Note: the PDK is modified. The flow below ran on ASAP7 with modified .lib files, in which the cells' delays, pin capacitances and power were randomly rescaled. The results are therefore not those of the original ASAP7. The other PDK files (.lef, .gds, wire RC) are unchanged.

## src/rtl/padding_reader_l10_pkg.sv

```systemverilog
// padding_reader_l10_pkg: shared FSM encoding, default geometry and width constants.
package padding_reader_l10_pkg;
    typedef enum logic [1:0] {IDLE, SCAN, DRAIN, FIN} state_t;
    localparam int N_ADDER_TREE_DEF = 16;
    localparam int FM_W_DEF = 14;
    localparam int FM_H_DEF = 14;
    localparam int PAD_DEF = 1;
    localparam int PW = FM_W_DEF + 2 * PAD_DEF;
    localparam int PH = FM_H_DEF + 2 * PAD_DEF;
    localparam int DW = N_ADDER_TREE_DEF * 16;
    function automatic int grid_dim(input int n, input int p);
        return n + 2 * p;
    endfunction
endpackage

```

## src/rtl/mux_padding_2_1_L10_L16.sv

```systemverilog
// mux_padding_2_1_L10_L16: zero-forcing 2:1 mux for the padded output word.
module mux_padding_2_1_L10_L16 #(
    parameter int W = 256
) (
    input  logic [W-1:0] din,
    input  logic         sel,
    output logic [W-1:0] dout
);
    assign dout = sel ? '0 : din;
endmodule

```

## src/rtl/padding_reader_l10.sv

```systemverilog
// padding_reader_l10: raster read sequencer for the padded layer-10 feature map.
// Optional macro PAD_RUNTIME_BYPASS_EN adds pad_bypass to scan only the interior.
module padding_reader_l10
    import padding_reader_l10_pkg::*;
#(
    parameter int N_adder_tree = N_ADDER_TREE_DEF,
    parameter int FM_W = FM_W_DEF,
    parameter int FM_H = FM_H_DEF,
    parameter int PAD = PAD_DEF,
    parameter int ADDR_W = 8,
    parameter int BRAM_LAT = 1
) (
    input  logic                      clk,
    input  logic                      rst,
    input  logic                      start,
    input  logic [ADDR_W-1:0]         base_addr,
`ifdef PAD_RUNTIME_BYPASS_EN
    input  logic                      pad_bypass,
`endif
    output logic                      bram_rd_en,
    output logic [ADDR_W-1:0]         bram_rd_addr,
    input  logic [N_adder_tree*16-1:0] BRAM_out_without_padding,
    output logic [N_adder_tree*16-1:0] BRAM_out,
    output logic                      out_valid,
    output logic                      out_last,
    output logic                      busy,
    output logic                      done
);
    localparam int GW = grid_dim(FM_W, PAD);
    localparam int GH = grid_dim(FM_H, PAD);
    localparam int WD = N_adder_tree * 16;
    localparam int CW = $clog2((GW > GH ? GW : GH) + 1);
    localparam int LW = $clog2(BRAM_LAT + 1);

    state_t state, state_n;
    logic [CW-1:0] r, c, pe, wl, hl;
    logic [LW-1:0] dc;
    logic [ADDR_W-1:0] nxt_addr, held_addr;
    logic [BRAM_LAT-1:0] pad_dl, vld_dl, lst_dl;
    logic byp_q, scan, is_pad, c_end, r_end, last_pos;

`ifdef PAD_RUNTIME_BYPASS_EN
    always_ff @(posedge clk or posedge rst)
        if (rst) byp_q <= 1'b0;
        else if (state == IDLE && start) byp_q <= pad_bypass;
`else
    assign byp_q = 1'b0;
`endif

    // bypass collapses the grid to the interior by zeroing the effective border
    assign pe = byp_q ? '0 : CW'(PAD);
    assign wl = byp_q ? CW'(FM_W) : CW'(GW);
    assign hl = byp_q ? CW'(FM_H) : CW'(GH);
    assign scan = state == SCAN;
    assign is_pad = (r < pe) | (r >= CW'(FM_H) + pe) | (c < pe) | (c >= CW'(FM_W) + pe);
    assign c_end = c == wl - CW'(1);
    assign r_end = r == hl - CW'(1);
    assign last_pos = scan & c_end & r_end;

    // interior addresses are consecutive in raster order, so a running counter replaces the multiply
    assign bram_rd_en = scan & ~is_pad;
    assign bram_rd_addr = bram_rd_en ? nxt_addr : held_addr;
    assign busy = state != IDLE;
    assign done = state == FIN;
    assign out_valid = vld_dl[BRAM_LAT-1];
    assign out_last = lst_dl[BRAM_LAT-1];

    always_ff @(posedge clk or posedge rst)
        if (rst) state <= IDLE;
        else state <= state_n;

    always_comb begin
        state_n = state;
        case (state)
            IDLE:    state_n = start ? SCAN : IDLE;
            SCAN:    state_n = last_pos ? DRAIN : SCAN;
            DRAIN:   state_n = (dc == LW'(BRAM_LAT - 1)) ? FIN : DRAIN;
            default: state_n = IDLE;
        endcase
    end

    always_ff @(posedge clk or posedge rst)
        if (rst) begin
            r <= '0;
            c <= '0;
            dc <= '0;
            nxt_addr <= '0;
            held_addr <= '0;
        end else begin
            dc <= (state == DRAIN) ? dc + LW'(1) : '0;
            if (state == IDLE && start) begin
                r <= '0;
                c <= '0;
                nxt_addr <= base_addr;
            end else if (scan) begin
                c <= c_end ? '0 : c + CW'(1);
                r <= c_end ? r + CW'(1) : r;
                if (bram_rd_en) begin
                    nxt_addr <= nxt_addr + ADDR_W'(1);
                    held_addr <= nxt_addr;
                end
            end
        end

    always_ff @(posedge clk or posedge rst)
        if (rst) begin
            pad_dl <= '0;
            vld_dl <= '0;
            lst_dl <= '0;
        end else begin
            pad_dl[0] <= scan & is_pad;
            vld_dl[0] <= scan;
            lst_dl[0] <= last_pos;
            for (int i = 1; i < BRAM_LAT; i++) begin
                pad_dl[i] <= pad_dl[i-1];
                vld_dl[i] <= vld_dl[i-1];
                lst_dl[i] <= lst_dl[i-1];
            end
        end

    // idle cycles are zero-forced too, so BRAM_out reads 0 whenever out_valid is low
    mux_padding_2_1_L10_L16 #(.W(WD)) u_mux (
        .din (BRAM_out_without_padding),
        .sel (pad_dl[BRAM_LAT-1] | ~vld_dl[BRAM_LAT-1]),
        .dout(BRAM_out)
    );
endmodule

```

## config.mk

```make
export PLATFORM = asap7
export DESIGN_NAME = padding_reader_l10
export DESIGN_NICKNAME = d
export VERILOG_FILES = /design/src/rtl/padding_reader_l10_pkg.sv /design/src/rtl/mux_padding_2_1_L10_L16.sv /design/src/rtl/padding_reader_l10.sv
export SDC_FILE = /design/constraint.sdc
export NUM_CORES = 1
export LEC_CHECK = 0
export ABC_AREA = 0
export BUFFER_PORTS_ARGS = -buffer_cell BUFx4_ASAP7_75t_R
export CORE_AREA = 1 1 17.4 17.6
export CORNER = TC
export CTS_BUF_LIST = BUFx16f_ASAP7_75t_R
export CTS_CLUSTER_DIAMETER = 20
export DETAILED_ROUTE_END_ITERATION = 6
export DIE_AREA = 0 0 18.4 18.6
export PLACE_DENSITY = 0.65
export SLEW_MARGIN = 10
export SYNTH_ARGS = -nofsm -noshare
export SYNTH_HDL_FRONTEND = slang
export SYNTH_HIERARCHICAL = 1
export SYNTH_MINIMUM_KEEP_SIZE = 0
export SYNTH_SLANG_ARGS = --single-unit
export TC_NLDM_LIB_FILES = /design/modified/asap7sc7p5t_AO_RVT_TT_nldm_211120.lib /design/modified/asap7sc7p5t_INVBUF_RVT_TT_nldm_220122.lib /design/modified/asap7sc7p5t_OA_RVT_TT_nldm_211120.lib /design/modified/asap7sc7p5t_SIMPLE_RVT_TT_nldm_211120.lib /design/modified/asap7sc7p5t_SEQ_RVT_TT_nldm_220123.lib
```

## constraint.sdc

```tcl
# times in ps, capacitances in fF
create_clock -name clk -period 570 [get_ports clk]
set_input_delay 28.5 -clock clk [delete_from_list [all_inputs] [get_ports clk]]
set_output_delay 28.5 -clock clk [all_outputs]
set_load 2 [all_outputs]
```

## asap7_excerpts/config.mk

```make
# From asap7/config.mk (excerpt)
# A value set with ?= is a default, which the design's own settings replace.
export DONT_USE_CELLS          = *x1p*_ASAP7* *xp*_ASAP7*
export DONT_USE_CELLS          += SDF* ICG*
export IO_PLACER_H             ?= M4
export IO_PLACER_V             ?= M5
export PLACE_DENSITY ?= 0.60
export MIN_ROUTING_LAYER       ?= M2
export MIN_CLK_ROUTING_LAYER   ?= M4
export MAX_ROUTING_LAYER       ?= M7
```

## asap7_excerpts/tech.lef

```lef
# From asap7/lef/asap7_tech_1x_201209.lef (excerpt)
LAYER M2
  TYPE ROUTING ;
  DIRECTION HORIZONTAL ;
  WIDTH 0.018 ;
  PITCH 0.045 0.036 ;
END M2
LAYER M3
  TYPE ROUTING ;
  DIRECTION VERTICAL ;
  PITCH 0.036 ;
  WIDTH 0.018 ;
END M3
LAYER M4
  TYPE ROUTING ;
  DIRECTION HORIZONTAL ;
  PITCH 0.048 ;
  WIDTH 0.024 ;
END M4
LAYER M5
  TYPE ROUTING ;
  DIRECTION VERTICAL ;
  PITCH 0.048 ;
  WIDTH 0.024 ;
END M5
LAYER M6
  TYPE ROUTING ;
  DIRECTION HORIZONTAL ;
  PITCH 0.064 ;
  WIDTH 0.032 ;
END M6
LAYER M7
  TYPE ROUTING ;
  DIRECTION VERTICAL ;
  PITCH 0.064 ;
  WIDTH 0.032 ;
  TYPE ROUTING ;
  DIRECTION VERTICAL ;
END M7
# From asap7/lef/asap7sc7p5t_28_R_1x_220121a.lef (excerpt)
SITE asap7sc7p5t
  CLASS CORE ;
  SIZE 0.054 BY 0.270 ;
END asap7sc7p5t
```

## asap7_excerpts/setRC.tcl

```tcl
# From asap7/setRC.tcl (excerpt)
# Resistance in kohm and capacitance in fF, per um of wire. Final timing uses extracted values instead.
set_layer_rc -layer M2 -resistance 4.62311E-02 -capacitance 1.84542E-01
set_layer_rc -layer M3 -resistance 3.63251E-02 -capacitance 1.53955E-01
set_layer_rc -layer M4 -resistance 2.03083E-02 -capacitance 1.89434E-01
set_layer_rc -layer M5 -resistance 1.93005E-02 -capacitance 1.71593E-01
set_layer_rc -layer M6 -resistance 1.18619E-02 -capacitance 1.76146E-01
set_layer_rc -layer M7 -resistance 1.25311E-02 -capacitance 1.47030E-01
set_wire_rc -signal -resistance 3.23151E-02 -capacitance 1.73323E-01
set_wire_rc -clock -resistance 5.13971E-02 -capacitance 1.44549E-01
```

## asap7_excerpts/modified/cells.lib

```liberty
/* Modified .lib (not the original ASAP7 values) */
/* An excerpt, not the whole library; the values are the modified ones that the flow read. Cells:
   for some kinds of gate, the type with the most instances after synthesis of the first run. Some
   cells of the worst setup path after layout of the first run are included. Some of that path's
   arcs have their delay table, with only the index points near the path's slews and loads. Where
   several tables fit an arc's edges, the slowest sets its delay; tables that set no delay on this
   path are left out. Further tables are examples, with their first few index points only. Units and
   nominal conditions, the same in each file, are given once. Other cells, attributes and tables are
   omitted. */
/* /design/modified/asap7sc7p5t_AO_RVT_TT_nldm_211120.lib (modified) */
library (asap7sc7p5t_AO_RVT_TT_nldm_211120) {
  delay_model : table_lookup;
  capacitive_load_unit (1,ff);
  leakage_power_unit : "1pW";
  time_unit : "1ps";
  voltage_unit : "1V";
  input_threshold_pct_fall : 50;
  input_threshold_pct_rise : 50;
  nom_voltage : 0.7;
  output_threshold_pct_fall : 50;
  output_threshold_pct_rise : 50;
  slew_lower_threshold_pct_fall : 10;
  slew_lower_threshold_pct_rise : 10;
  slew_upper_threshold_pct_fall : 90;
  slew_upper_threshold_pct_rise : 90;
  lu_table_template (delay_template_7x7_x1) {
    variable_1 : input_net_transition;
    variable_2 : total_output_net_capacitance;
  }
  cell (AOI21x1_ASAP7_75t_R) {
    area : 0.11664;
    leakage_power () {
      value : 196.786;
    }
    pin (Y) {
      direction : output;
      function : "(!A1 * !B) + (!A2 * !B)";
      timing () {
        related_pin : "B";
        timing_sense : negative_unate;
        timing_type : combinational;
        when : "(A1 * !A2)";
        cell_fall (delay_template_7x7_x1) {
          index_1 ("20, 40, 80");
          index_2 ("0.36, 0.72");
          values ( \
            "8.27364, 9.63585", \
            "10.7974, 12.6343", \
            "14.2217, 16.7248" \
          );
        }
      }
    }
    pin (A1) {
      direction : input;
      capacitance : 1.07914;
    }
    pin (A2) {
      direction : input;
      capacitance : 0.93439;
    }
    pin (B) {
      direction : input;
      capacitance : 1.10034;
    }
  }
}
/* /design/modified/asap7sc7p5t_INVBUF_RVT_TT_nldm_220122.lib (modified) */
library (asap7sc7p5t_INVBUF_RVT_TT_nldm_211120) {
  lu_table_template (delay_template_7x7_x1) {
    variable_1 : input_net_transition;
    variable_2 : total_output_net_capacitance;
  }
  power_lut_template (power_template_7x7_x1) {
    variable_1 : input_transition_time;
    variable_2 : total_output_net_capacitance;
  }
  cell (BUFx4_ASAP7_75t_R) {
    area : 0.10206;
    pin (Y) {
      direction : output;
      function : "A";
      timing () {
        related_pin : "A";
        timing_sense : positive_unate;
        timing_type : combinational;
        cell_fall (delay_template_7x7_x1) {
          index_1 ("10, 20, 40");
          index_2 ("2.88, 5.76");
          values ( \
            "29.8467, 33.7257", \
            "33.6756, 37.5679", \
            "41.6354, 45.5229" \
          );
        }
      }
    }
    pin (A) {
      direction : input;
      capacitance : 0.501038;
    }
  }
  cell (BUFx6f_ASAP7_75t_R) {
    area : 0.1458;
    leakage_power () {
      value : 466.57;
    }
    pin (Y) {
      direction : output;
      function : "A";
      internal_power () {
        related_pin : "A";
        rise_power (power_template_7x7_x1) {
          index_1 ("5, 10, 20");
          index_2 ("2.88, 5.76");
          values ( \
            "0.580834, 0.607145", \
            "0.568877, 0.593298", \
            "0.552128, 0.572482" \
          );
        }
      }
    }
    pin (A) {
      direction : input;
      capacitance : 1.11867;
    }
  }
  cell (INVx1_ASAP7_75t_R) {
    area : 0.04374;
    leakage_power () {
      value : 63.4369;
    }
    pin (Y) {
      direction : output;
      function : "!A";
      timing () {
        related_pin : "A";
        timing_sense : negative_unate;
        timing_type : combinational;
        cell_rise (delay_template_7x7_x1) {
          index_1 ("20, 40");
          index_2 ("11.52, 23.04");
          values ( \
            "68.8023, 125.632", \
            "78.1412, 134.748" \
          );
        }
      }
    }
    pin (A) {
      direction : input;
      capacitance : 0.539337;
    }
  }
}
/* /design/modified/asap7sc7p5t_OA_RVT_TT_nldm_211120.lib (modified) */
library (asap7sc7p5t_OA_RVT_TT_nldm_211120) {
  lu_table_template (delay_template_7x7_x1) {
    variable_1 : input_net_transition;
    variable_2 : total_output_net_capacitance;
  }
  cell (OA21x2_ASAP7_75t_R) {
    area : 0.10206;
    leakage_power () {
      value : 382.317;
    }
    pin (Y) {
      direction : output;
      function : "(A1 * B) + (A2 * B)";
      timing () {
        related_pin : "A1";
        timing_sense : positive_unate;
        timing_type : combinational;
        cell_rise (delay_template_7x7_x1) {
          index_1 ("5, 10, 20");
          index_2 ("1.44, 2.88, 5.76");
          values ( \
            "26.504, 31.138, 39.1811", \
            "28.415, 33.0459, 41.079", \
            "32.5745, 37.1351, 45.1823" \
          );
        }
      }
    }
    pin (A1) {
      direction : input;
      capacitance : 0.471481;
    }
    pin (A2) {
      direction : input;
      capacitance : 0.497157;
    }
    pin (B) {
      direction : input;
      capacitance : 0.486756;
    }
  }
}
/* /design/modified/asap7sc7p5t_SIMPLE_RVT_TT_nldm_211120.lib (modified) */
library (asap7sc7p5t_SIMPLE_RVT_TT_nldm_211120) {
  lu_table_template (delay_template_7x7_x1) {
    variable_1 : input_net_transition;
    variable_2 : total_output_net_capacitance;
  }
  power_lut_template (power_template_7x7_x1) {
    variable_1 : input_transition_time;
    variable_2 : total_output_net_capacitance;
  }
  cell (AND2x2_ASAP7_75t_R) {
    area : 0.08748;
    leakage_power () {
      value : 227.675;
    }
    pin (Y) {
      direction : output;
      function : "(A * B)";
      timing () {
        related_pin : "B";
        timing_sense : positive_unate;
        timing_type : combinational;
        cell_rise (delay_template_7x7_x1) {
          index_1 ("40, 80, 160");
          index_2 ("1.44, 2.88");
          values ( \
            "38.2331, 43.036", \
            "47.0621, 51.9173", \
            "58.6693, 63.7915" \
          );
        }
      }
      internal_power () {
        related_pin : "B";
        rise_power (power_template_7x7_x1) {
          index_1 ("5, 10");
          index_2 ("1.44, 2.88, 5.76");
          values ( \
            "0.257393, 0.269045, 0.280977", \
            "0.252421, 0.263946, 0.276151" \
          );
        }
      }
    }
    pin (A) {
      direction : input;
      capacitance : 0.468826;
    }
    pin (B) {
      direction : input;
      capacitance : 0.510532;
    }
  }
  cell (NAND2x1_ASAP7_75t_R) {
    area : 0.08748;
    leakage_power () {
      value : 174.26;
    }
    pin (Y) {
      direction : output;
      function : "(!A) + (!B)";
      timing () {
        related_pin : "A";
        timing_sense : negative_unate;
        timing_type : combinational;
        cell_rise (delay_template_7x7_x1) {
          index_1 ("5, 10, 20");
          index_2 ("0.72, 1.44, 2.88");
          values ( \
            "12.6601, 16.2764, 23.3298", \
            "14.7528, 18.4879, 25.5178", \
            "19.2159, 22.8805, 29.9975" \
          );
        }
      }
    }
    pin (A) {
      direction : input;
      capacitance : 0.821852;
    }
    pin (B) {
      direction : input;
      capacitance : 0.821975;
    }
  }
  cell (NOR2x1_ASAP7_75t_R) {
    area : 0.08748;
    leakage_power () {
      value : 118.991;
    }
    pin (Y) {
      direction : output;
      function : "(!A * !B)";
      timing () {
        related_pin : "A";
        timing_sense : negative_unate;
        timing_type : combinational;
        cell_rise (delay_template_7x7_x1) {
          index_1 ("5, 10");
          index_2 ("0.72, 1.44");
          values ( \
            "13.4844, 17.5607", \
            "15.669, 19.7775" \
          );
        }
      }
    }
    pin (A) {
      direction : input;
      capacitance : 1.19162;
    }
    pin (B) {
      direction : input;
      capacitance : 1.21044;
    }
  }
  cell (OR3x1_ASAP7_75t_R) {
    area : 0.08748;
    leakage_power () {
      value : 178.804;
    }
    pin (Y) {
      direction : output;
      function : "(A) + (B) + (C)";
      timing () {
        related_pin : "C";
        timing_sense : positive_unate;
        timing_type : combinational;
        cell_fall (delay_template_7x7_x1) {
          index_1 ("20, 40, 80");
          index_2 ("0.72, 1.44, 2.88");
          values ( \
            "44.2507, 49.3511, 57.7655", \
            "49.4876, 54.6382, 63.1108", \
            "56.986, 62.3555, 71.1223" \
          );
        }
      }
    }
    pin (A) {
      direction : input;
      capacitance : 0.709811;
    }
    pin (B) {
      direction : input;
      capacitance : 0.663674;
    }
    pin (C) {
      direction : input;
      capacitance : 0.664018;
    }
  }
  cell (TIEHIx1_ASAP7_75t_R) {
    area : 0.04374;
    leakage_power () {
      value : 0.964516;
    }
    pin (H) {
      direction : output;
      function : "1";
    }
  }
  cell (XOR2x2_ASAP7_75t_R) {
    area : 0.16038;
    leakage_power () {
      value : 394.837;
    }
    pin (Y) {
      direction : output;
      function : "(A * !B) + (!A * B)";
      timing () {
        related_pin : "A";
        timing_sense : positive_unate;
        timing_type : combinational;
        when : "!B";
        cell_rise (delay_template_7x7_x1) {
          index_1 ("5, 10, 20");
          index_2 ("1.44, 2.88");
          values ( \
            "31.1324, 36.4123", \
            "32.7627, 38.039", \
            "35.7857, 41.0374" \
          );
        }
      }
    }
    pin (A) {
      direction : input;
      capacitance : 0.893212;
    }
    pin (B) {
      direction : input;
      capacitance : 0.94287;
    }
  }
}
/* /design/modified/asap7sc7p5t_SEQ_RVT_TT_nldm_220123.lib (modified) */
library (asap7sc7p5t_SEQ_RVT_TT_nldm_220123) {
  lu_table_template (delay_template_7x7) {
    variable_1 : input_net_transition;
    variable_2 : total_output_net_capacitance;
  }
  power_lut_template (passive_power_template_7x1) {
    variable_1 : input_transition_time;
  }
  cell (DFFASRHQNx1_ASAP7_75t_R) {
    area : 0.37908;
    leakage_power () {
      value : 395.32;
    }
    pin (QN) {
      direction : output;
      function : "IQN";
      timing () {
        related_pin : "CLK";
        timing_sense : non_unate;
        timing_type : rising_edge;
        cell_fall (delay_template_7x7) {
          index_1 ("10, 20");
          index_2 ("2.88, 5.76");
          values ( \
            "82.7345, 98.8494", \
            "86.7674, 102.885" \
          );
        }
      }
    }
    pin (CLK) {
      direction : input;
      capacitance : 0.536963;
      internal_power () {
        when : "(!D * !RESETN * !SETN * !QN)";
        rise_power (passive_power_template_7x1) {
          index_1 ("5, 10");
          values ( \
            "0.427222, 0.422573" \
          );
        }
      }
    }
    pin (D) {
      direction : input;
      capacitance : 0.651548;
    }
    pin (RESETN) {
      direction : input;
      capacitance : 0.858156;
    }
    pin (SETN) {
      direction : input;
      capacitance : 1.25216;
    }
    ff (IQN,IQNN) {
      clear : "!SETN";
      clocked_on : "CLK";
      next_state : "!D";
      preset : "!RESETN";
    }
  }
}
```

The following results are with the modified .lib, not the original.
---- The excerpt's cells in the synthesized netlist of the first run ----
instances and area
  library cell                   count  area of all instances (um^2)
  AND2x2                         244    21.345
  DFFASRHQNx1                    32     12.131
  BUFx6f                         26     3.791
  INVx1                          17     0.744
  NAND2x1                        13     1.137
  AOI21x1                        11     1.283
  OA21x2                         10     1.021
  OR3x1                          10     0.875
  NOR2x1                         7      0.612
  XOR2x2                         2      0.321
  TIEHIx1                        1      0.044
  types not in the excerpt (21)  89     10.964
  all cells                      462    54.267

---- Slew, load and delay along the final worst setup path of the first run ----
Extracted parasitics: loads include the wires, and delays are computed at the effective capacitance, not at the whole load.
start of the path
  kind .................................... register -> output
  launch clock arrival .................... 42.2 ps
arc by arc
  library cell  timing arc  transitions   input wire delay (ps)  slew at the input (ps)  load capacitance (fF)  arc delay (ps)
  DFFASRHQNx1   CLK to QN   rise to fall  0.0                    10.6                    5.72                   98.4
  AND4x1        B to Y      fall to fall  0.9                    69.3                    2.07                   46.4
  OR4x1         D to Y      fall to fall  0.2                    24.9                    0.92                   58.9
  OR3x1         C to Y      fall to fall  0.1                    23.6                    1.30                   49.2
  INVx1         A to Y      fall to rise  0.1                    22.8                    12.35                  73.0
  AND2x2        B to Y      rise to rise  2.5                    146.0                   2.41                   60.0
  AOI21x1       B to Y      rise to fall  0.2                    25.3                    0.59                   9.9
  BUFx4         A to Y      fall to fall  0.1                    16.5                    2.17                   31.3
end of the path
  arrival ................................. 473.6 ps
  data required time ...................... 541.5 ps
  slack ................................... 67.9 ps

The following results are with the modified .lib, not the original.
==> impl_metrics.py, run 1 <==
metrics = {
    "run_status": {
        "status": "complete, no violations",
    },
    "floorplanning": {
        "initial_utilization": 0.2014,
        "die_y_um": 18.60,
        "coreArea_sq_um": 269.5,
        "dieArea_sq_um": 342.2,
        "rows": 61,
        "fp.dieW_um": 18.40,
        "io_pins": 536,
    },
    "clock_network": {
        "cts_setup_buffers": 0,
        "root_buffer": "BUFx16f",
        "htreeDepth": 2,
        "cts_hold_buf": 0,
        "insertion_delay_ps": 42,
        "clkTransAtPathRegs_ps": 11,
        "clock_sinks": 32,
        "cts.path.max_buffers": 2,
        "cts_tree": "done",
        "cts_buffers": 5,
        "cts_resized": 0,
    },
    "layout": {
        "post-route-util": 0.4109,
        "diodes": 0,
        "n_fill_cell": 1336,
        "final_cell_area_sq_um": 110.7,
        "fin_cells": 1124,
        "drive_gt1_frac": 0.8433,
        "area_growth_pct": 104.0,
        "layout.nets": 1268,
    },
    "global_route": {
        "grtUsagem4": 0.1287,
        "grt.busiest_layer": "M2",
        "grt_start_max_net_pins": 77,
        "grt-ovfl-total": 0,
        "grt_util_m3": 0.1306,
        "m2_usage": 0.2267,
        "grt.total_usage": 0.1085,
        "grt_pass1_vias": 6161,
        "grt_first_pass_wirelength_um": 4369,
    },
    "routing": {
        "wl_um": 3270,
        "dr.pass1.iters": 4,
        "drt_iter0_drc": 114,
        "num_vias": 6444,
        "post_drt_wl_per_cell_um": 2.909,
        "ant_nets": 0,
        "drc_errors": 0,
        "viasPerCell": 5.733,
    },
    "critical_path": {
        "cp_cell_sequence": "AND4x1, OR4x1, OR3x1, INVx1, AND2x2, AOI21x1, BUFx4",
        "cp-end-kind": "output port",
        "worstPathArrival_ps": 474,
        "critical_path_buf_inv_count": 2,
        "slowest_stage": "DFFASRHQNx1",
        "cp_max_fo": 17,
        "cp.required_ps": 542,
        "critical_path_class": "register to output port",
        "cp_top_family": "simple AND/OR/NAND/NOR gates",
        "cp_slowest_stage_delay_ps": 98,
        "critPathLaunchType": "register",
    },
    "timing": {
        "hold_ws_ps": 23.44,
        "period_minus_slack_ps": 502.1,
        "hold_violations": 0,
        "tns_ps": 0,
        "post-route-period-util": 0.8810,
        "worst_pin_slew_ps": 146.1,
        "finalSetupViolations": 0,
        "skew_ps": 2.269,
        "drv_slew": 0,
        "max_slew_margin": 0.5435,
        "clock.fmax_ghz": 1.991,
        "grt_setup_unrepaired": "no",
    },
    "placed_design": {
        "globalplace.congestion": 0.5814,
        "dp_hpwl_um": 3013,
        "placed_area_sq_um": 109.0,
        "place_inst": 1116,
        "portBuffers": 535,
    },
    "logic_synthesis": {
        "synth-seq-cells": 32,
        "syn-cell-area_sq_um": 54.27,
        "synthArstFlopShare": 1.000,
        "synth_cell_types": 32,
        "ys.warnings.count": 33,
        "synth-seq-area-share": 0.2235,
        "ys.flop_type": "DFFASRHQNx1",
        "synthCells": 462,
        "avgSynthCellArea_sq_um": 0.1175,
    },
    "power_and_ir_drop": {
        "power.density_mw_per_mm2": 9603,
        "p_leak_nw": 170.7,
        "vdd_drop_max_mv": 4.072,
    },
    "min_path": {
        "hold_path_class": "input port to register",
    },
    "job": {
        "drv_cap": 0,
    },
}
## layout by cell type, fill, tap and decap left out, drive strengths merged
master	synthesis	routed
OR3	10	10
NAND2	13	13
NOR2	7	7
AND3	9	9
AOI21	11	11
AO32	2	2
OAI21	4	4
DFFASRHQN	32	32
AND4	3	3
BUF	40	546
NOR3	1	1
XNOR2	1	1
OA21	10	10
XOR2	2	2
TIEHI	1	32
AO31	3	3
AO21	7	7
OR4	6	6
OA22	1	1
AOI211	1	1
INV	18	21
OA211	4	4
AND2	270	270
OR2	5	5
AO221	1	1
## per-stage QoR
| step | setup slack, ps | total power [mW] |
|---|---|---|
| 4_1_cts | 66.89 | 1.072 |
| 5_1_grt | 49.08 | 1.097 |
| 2_1_floorplan | 136.5 | 0.6929 |
| 3_3_place_gp | 116.3 | 0.9704 |
| 3_5_place_dp | 114.7 | 0.9710 |
| 6_report | 67.86 | 1.063 |
## layout make-up
class,count,area (sq um),area share
clock buffers,5,1.604,0.01449
flip-flops and latches,32,12.13,0.1096
inverters,18,0.8602,0.007769
multi-input cells,371,35.84,0.3237
clock inverters,3,0.1458,0.001317
tie cells,32,1.400,0.01264
well taps,122,3.558,0.03213
repair buffers,541,55.19,0.4984
## routing by layer
metal	routed length, um	vias to the layer above
M3	911	693
M1	-	2469
M4	745	309
M6	0	4
M5	425	6
M7	0	-
M2	1188	2963
## sequential cells by signal (all words and copies together) (netlist names)
name and cells:
held_addr 8, nxt_addr 8, c 5, r 5, state 2, dc 1, out_last 1, out_valid 1
pad_dl 1
## kinds of logic after synthesis
| group | share of synthesized area |
|---|---|
| buffers and inverters | 0.1153 |
| other | 0.0008060 |
| AOI/OAI and AO/OA | 0.09672 |
| and+or+nand+nor | 0.5548 |
| DFF | 0.2235 |
| xor gates and xnor gates | 0.008866 |
## power breakdown
part / internal (mW) / leakage, nW / switching (mW)
Sequential: 0.148 / 7.39 / 0.0250
Combinational: 0.509 / 160 / 0.280
Clock: 0.0711 / 3.04 / 0.0295
Total: 0.728 / 171 / 0.335
## path summary, 6_finish.rpt
kind	start	endpoint	slack (ps)	cells past startpoint
setup / recovery	c[1]	bram_rd_addr[5]	68	7
hold / removal	base_addr[4]	nxt_addr[4]	23	3
setup reg to reg	c[0]	r[3]	119	5
hold reg to reg	held_addr[5]	held_addr[5]	69	1
max in group asynchronous	rst	nxt_addr[3]	504	3
min in group asynchronous	rst	state[1]	31	3
## cells in the mapped netlist (all sizes together) (6+ instances only)
| library cell | number | area share |
|---|---|---|
| AND2 | 270 | 0.46 |
| BUF | 40 | 0.10 |
| DFFASRHQN | 32 | 0.22 |
| INV | 18 | 0.015 |
| NAND2 | 13 | 0.021 |
| AOI21 | 11 | 0.024 |
| OA21 | 10 | 0.019 |
| OR3 | 10 | 0.016 |
| AND3 | 9 | 0.015 |
| AO21 | 7 | 0.011 |
| NOR2 | 7 | 0.011 |
| OR4 | 6 | 0.012 |
## worst reg2reg max path, stage delays in order (launching register included)
cell and delay, ps:
DFFASRHQNx1 100, OR4x1 79, OR4x2 90, OR4x1 76, XOR2x2 57, AND2x2 26
Power figures use the tool's default switching activity.
==> inputs of run 2 (changes only) <==
--- a/config.mk
+++ b/config.mk
@@ -7,13 +7,15 @@
 export LEC_CHECK = 0
 export ABC_AREA = 0
 export BUFFER_PORTS_ARGS = -buffer_cell BUFx4_ASAP7_75t_R
+export CELL_PAD_IN_SITES_DETAIL_PLACEMENT = 1
+export CELL_PAD_IN_SITES_GLOBAL_PLACEMENT = 1
 export CORE_AREA = 1 1 17.4 17.6
 export CORNER = TC
 export CTS_BUF_LIST = BUFx16f_ASAP7_75t_R
 export CTS_CLUSTER_DIAMETER = 20
 export DETAILED_ROUTE_END_ITERATION = 6
 export DIE_AREA = 0 0 18.4 18.6
-export PLACE_DENSITY = 0.65
+export PLACE_DENSITY = 0.87
 export SLEW_MARGIN = 10
 export SYNTH_ARGS = -nofsm -noshare
 export SYNTH_HDL_FRONTEND = slang
The following results are with the modified .lib, not the original.
==> run 2 against run 1 <==
Against the previous run:
- routed wire length increased by 4.8%
- critical endpoint is now bram_rd_addr[0]
- via count increased by 1.1%
- design area decreased by 0.11%
==> impl_metrics.py, run 2 (same netlist as run 1, synthesis figures left out) <==
metrics = {
    "routing": {
        "ant_nets": 0,
        "route.m3.wl_um": 1005,
        "post_drt_wl_per_cell_um": 3.053,
        "drc_errors": 0,
        "num_vias": 6514,
        "wl_m2_um": 1139,
        "drt_iter0_drc": 160,
        "viasPerCell": 5.806,
        "wl_um": 3426,
        "dr.pass1.iters": 4,
        "wl_m4_um": 800,
    },
    "power_and_ir_drop": {
        "power.density_mw_per_mm2": 9714,
        "pwr-share-seq": 0.161,
        "vdd_drop_max_mv": 3.246,
        "pwr-share-clk": 0.094,
        "p_sw_uw": 344.3,
        "power_frac_comb": 0.745,
        "p_leak_nw": 170.5,
        "swShare": 0.3205,
        "internal_power_uw": 729.9,
    },
    "critical_path": {
        "cp-end-kind": "output port",
        "cp.required_ps": 542,
        "cp_common_cell": "INVx1",
        "worstSetupStartpoint": "state[1]",
        "critPathLaunchType": "register",
        "worstPathArrival_ps": 474,
        "cp_slowest_stage_delay_ps": 98,
        "slowest_stage": "DFFASRHQNx1",
        "cp_max_fo": 17,
        "critical_path_class": "register to output port",
        "r2r-start": "c[0]",
        "cp_cell_sequence": "INVx1, OR4x1, OR3x1, INVx1, AND2x2, AOI21x1, BUFx4",
    },
    "global_route": {
        "grt_pass1_vias": 6712,
        "grt_start_max_net_pins": 120,
        "grt.total_usage": 0.1150,
        "grt-ovfl-total": 0,
        "grt_first_pass_wirelength_um": 4667,
    },
    "timing": {
        "hold_violations": 0,
        "hold_ws_ps": 25.12,
        "worst_pin_slew_ps": 179.7,
        "setup_slack_ps": 67.33,
        "finalSetupViolations": 0,
        "skew_ps": 2.099,
        "period_minus_slack_ps": 502.7,
        "drv_slew": 0,
        "grt_setup_unrepaired": "no",
        "clock.fmax_ghz": 1.989,
        "post-route-period-util": 0.8819,
        "max_slew_margin": 0.4384,
        "tns_ps": 0,
    },
    "clock_network": {
        "cts_resized": 0,
        "cts_hold_buf": 0,
        "cts_setup_buffers": 0,
        "cts_tree": "done",
        "clkTransAtPathRegs_ps": 10,
        "htreeDepth": 2,
        "insertion_delay_ps": 42,
        "clock_sinks": 32,
        "cts_buffers": 5,
        "cts.path.max_buffers": 2,
        "root_buffer": "BUFx16f",
    },
    "placed_design": {
        "placed_area_sq_um": 108.9,
        "dp_hpwl_um": 3150,
        "dpl_worst_slack_ps": 112.2,
        "portBuffers": 535,
        "globalplace.congestion": 0.6055,
    },
    "run_status": {
        "status": "complete, no violations",
    },
    "layout": {
        "final_cell_mix": "BUFx4, AND2x2, DFFASRHQNx1, TIEHIx1, AND2x4",
        "drive_gt1_frac": 0.8430,
        "diodes": 0,
        "post-route-util": 0.4104,
        "final_cell_area_sq_um": 110.6,
        "reg_top3": "held_addr: 8 flops, nxt_addr: 8 flops",
        "area_growth_pct": 103.8,
        "layout_commonest_cell": "BUFx4",
        "layout.nets": 1266,
        "n_fill_cell": 1780,
    },
    "min_path": {
        "hold_path_class": "input port to register",
        "hold_path.startpoint": "base_addr[4]",
    },
    "floorplanning": {
        "die_y_um": 18.60,
        "dieArea_sq_um": 342.2,
        "initial_utilization": 0.2014,
        "rows": 61,
        "io_pins": 536,
        "coreArea_sq_um": 269.5,
        "fp.dieW_um": 18.40,
    },
    "job": {
        "drv_cap": 0,
    },
}
==> run 2: changes by cell type in the layout (fill, tap and decap cells not counted) <==
cell / before / now
BUFx3: 5 / 2
BUFx6f: 1 / 2
==> run 2: worst paths after layout <==
path / depth (start not counted) / to / slack, ps
max in group asynchronous: 3 / held_addr[1] / 505
min: 3 / nxt_addr[4] / 25
max reg2reg: 5 / r[3] / 117
min in group asynchronous: 3 / c[2] / 33
min reg2reg: 1 / held_addr[1] / 70
max: 7 / bram_rd_addr[0] / 67
==> run 2: layout make-up <==
cell class | instances | area (sq um) | share of cell area
repair buffers | 539 | 55.07 | 0.4979
multi-input cells | 371 | 35.84 | 0.3240
flip-flops and latches | 32 | 12.13 | 0.1097
well taps | 122 | 3.558 | 0.03216
clock buffers | 5 | 1.604 | 0.01450
tie cells | 32 | 1.400 | 0.01265
inverters | 18 | 0.8602 | 0.007777
clock inverters | 3 | 0.1458 | 0.001318
==> run 2: critical path: cells and delay by family, from the launching register on <==
| kind | cells | cell delay, ps |
|---|---|---|
| simple gates | 3 | 171 |
| compound gates | 1 | 10 |
| buf+inv | 3 | 151 |
| flops | 1 | 98 |
==> run 2: metal layers <==
metal	track usage	part of all wire	vias to the layer above
M1	-	-	2465
M2	0.2204	0.33	3023
M3	0.1494	0.29	704
M4	0.1377	0.23	318
M5	0.08294	0.14	2
M6	0	0	2
M7	0	0	-
==> run 2: metrics by stage <==
stage / std cells / power [mW]
after floorplan: 493 / 0.6929
after global placement: 1114 / 0.9768
after detailed placement: 1114 / 0.9822
after CTS: 1122 / 1.084
after global routing: 1122 / 1.112
final: 1122 / 1.074
==> run 2: power groups by stage <==
stage	sequential [mW]	combinational [mW]	clock (mW)
after floorplan	0.166	0.527	0
after global placement	0.174	0.803	0
after detailed placement	0.175	0.808	0
after CTS	0.173	0.809	0.102
after global routing	0.175	0.833	0.104
final	0.173	0.801	0.101
==> inputs of run 3 (changes only) <==
==> constraint.sdc (replaced) <==
# times in ps, capacitances in fF
create_clock -name clk -period 570 [get_ports clk]
set_input_delay 171 -clock clk [delete_from_list [all_inputs] [get_ports clk]]
set_output_delay 171 -clock clk [all_outputs]
set_load 2 [all_outputs]
The following results are with the modified .lib, not the original.
==> run 3 against run 2 <==
Against the previous run:
- global-route usage is 0.065 points lower
- worst hold slack better by 44 ps
- die area stayed put
- power is 1.4% higher
- fmax is 11% lower
- flip-flop and latch count stayed put
- worst setup slack worse by 61 ps
- clock power is 4% higher
- largest power group unchanged
- critical path depth stayed put
==> impl_metrics.py, run 3 (same netlist as run 1, synthesis figures left out) <==
metrics = {
    "run_status": {
        "status": "complete, no violations",
    },
    "routing": {
        "dr.pass1.iters": 4,
        "num_vias": 6646,
        "ant_nets": 0,
        "drt_iter0_drc": 104,
        "drc_errors": 0,
        "wl_um": 3429,
        "post_drt_wl_per_cell_um": 3.018,
        "viasPerCell": 5.850,
    },
    "global_route": {
        "grt-ovfl-total": 0,
        "grt_start_max_net_pins": 77,
        "grt.total_usage": 0.1144,
        "grt_first_pass_wirelength_um": 4620,
        "grt_pass1_vias": 6588,
    },
    "placed_design": {
        "place_inst": 1124,
        "dp_hpwl_um": 3168,
        "portBuffers": 535,
        "globalplace.congestion": 0.6014,
    },
    "floorplanning": {
        "fp.dieW_um": 18.40,
        "coreArea_sq_um": 269.5,
        "rows": 61,
        "io_pins": 536,
        "die_y_um": 18.60,
        "initial_utilization": 0.2014,
        "dieArea_sq_um": 342.2,
    },
    "clock_network": {
        "clock_sinks": 32,
        "cts_hold_buf": 0,
        "root_buffer": "BUFx16f",
        "cts_tree": "done",
        "clkTransAtPathRegs_ps": 11,
        "cts.path.max_buffers": 2,
        "htreeDepth": 2,
        "cts_resized": 0,
        "cts_buffers": 5,
        "insertion_delay_ps": 42,
    },
    "layout": {
        "n_fill_cell": 1776,
        "diodes": 0,
        "area_growth_pct": 107.1,
        "layout_commonest_cell": "BUFx4",
        "final_cell_mix": "BUFx4, AND2x2, DFFASRHQNx1, TIEHIx1, AND2x4",
        "reg_top3": "held_addr: 8 flops, nxt_addr: 8 flops",
        "fin_cells": 1136,
        "layout.nets": 1280,
        "drive_gt1_frac": 0.8471,
    },
    "min_path": {
        "hold_path_class": "register to register",
    },
    "critical_path": {
        "cp_max_fo": 25,
        "crit_end": "bram_rd_addr[2]",
        "worstSetupStartpoint": "r[1]",
        "critPathLaunchType": "register",
        "worstPathArrival_ps": 392,
        "cp-end-kind": "output port",
        "slowest_stage": "DFFASRHQNx1",
        "r2r-start": "c[1]",
        "reg2reg_depth": 6,
        "timing.rr.end": "r[3]",
        "cp_cell_sequence": "OR4x1, NOR2x1, OR3x1, BUFx6f, NAND2x1, OA21x2, BUFx4",
        "rrSetupSlack_ps": 132,
        "critical_path_class": "register to output port",
        "cp_slowest_stage_delay_ps": 93,
        "cp.required_ps": 399,
    },
    "timing": {
        "period_minus_slack_ps": 563.2,
        "finalSetupViolations": 0,
        "drv_slew": 0,
        "grt_setup_unrepaired": "yes",
        "skew_ps": 2.154,
        "hold_violations": 0,
        "post-route-period-util": 0.9880,
        "clock.fmax_ghz": 1.776,
        "worst_pin_slew_ps": 157.1,
        "max_slew_margin": 0.5090,
    },
    "power_and_ir_drop": {
        "p_leak_nw": 173.6,
        "vdd_drop_max_mv": 3.359,
        "power_mw": 1.089,
        "power.density_mw_per_mm2": 9690,
    },
    "job": {
        "drv_cap": 0,
    },
}
[run 3: critical path: cells and delay by family, from the launching register on]
family	cells	cell delay, ps
buffers and inverters	2	64
DFF	1	93
and+or+nand+nor	4	158
AOI/OAI and AO/OA	1	28
[run 3: final cells by class]
| type | instances | area [sq um] | share of cell area |
|---|---|---|---|
| clock buffers | 5 | 1.604 | 0.01427 |
| inverters | 18 | 0.8602 | 0.007654 |
| repair buffers | 553 | 56.53 | 0.5030 |
| tie cells | 32 | 1.400 | 0.01245 |
| multi-input cells | 371 | 35.84 | 0.3189 |
| clock inverters | 3 | 0.4666 | 0.004152 |
| well taps | 122 | 3.558 | 0.03166 |
| flip-flops and latches | 32 | 12.13 | 0.1079 |
[run 3: metrics by stage]
stage               hold slack (ps)  TNS (ps)  instance area [sq um]    util  worst slack (ps)
finish                        69.26         0                  112.4  0.4170             6.829
global route                  72.11    -1.545                  112.4  0.4170            -1.545
CTS                           69.63         0                  112.0  0.4157             3.247
detailed placement            69.65         0                  110.0  0.4081             50.23
global placement              69.56         0                  110.0  0.4081             59.65
floorplan                     67.56         0                  55.62       -            0.6155
[run 3: worst min path at each step]
stage,from,endpoint,slack [ps],cells after the start
6_report,held_addr[0],held_addr[0],69,1
5_1_grt,held_addr[1],held_addr[1],72,1
4_1_cts,held_addr[0],held_addr[0],70,1
3_5_place_dp,held_addr[0],held_addr[0],70,1
3_3_place_gp,held_addr[0],held_addr[0],70,1
2_1_floorplan,held_addr[5],held_addr[5],68,1
[run 3: what timing repair did]
| item | in CTS | in global routing |
|---|---|---|
| setup buffers | 0 | 4 |
| endpoints found under the hold margin | 0 | 0 |
| endpoints found under the setup margin | 0 | 9 |
[run 3: metal layers]
metal	GRT usage	wire, um	up-vias
M1	-	-	2493
M2	0.2484	1298	3177
M3	0.1467	1019	649
M4	0.1061	633	327
M5	0.08400	477	0
M6	0	0	0
M7	0	0	-
[run 3: power breakdown]
group	switching (mW)	total [mW]	leakage, nW	internal (mW)
sequential	0.0170	0.165	7.39	0.148
clock	0.0323	0.105	3.28	0.0728
combinational	0.293	0.819	163	0.526
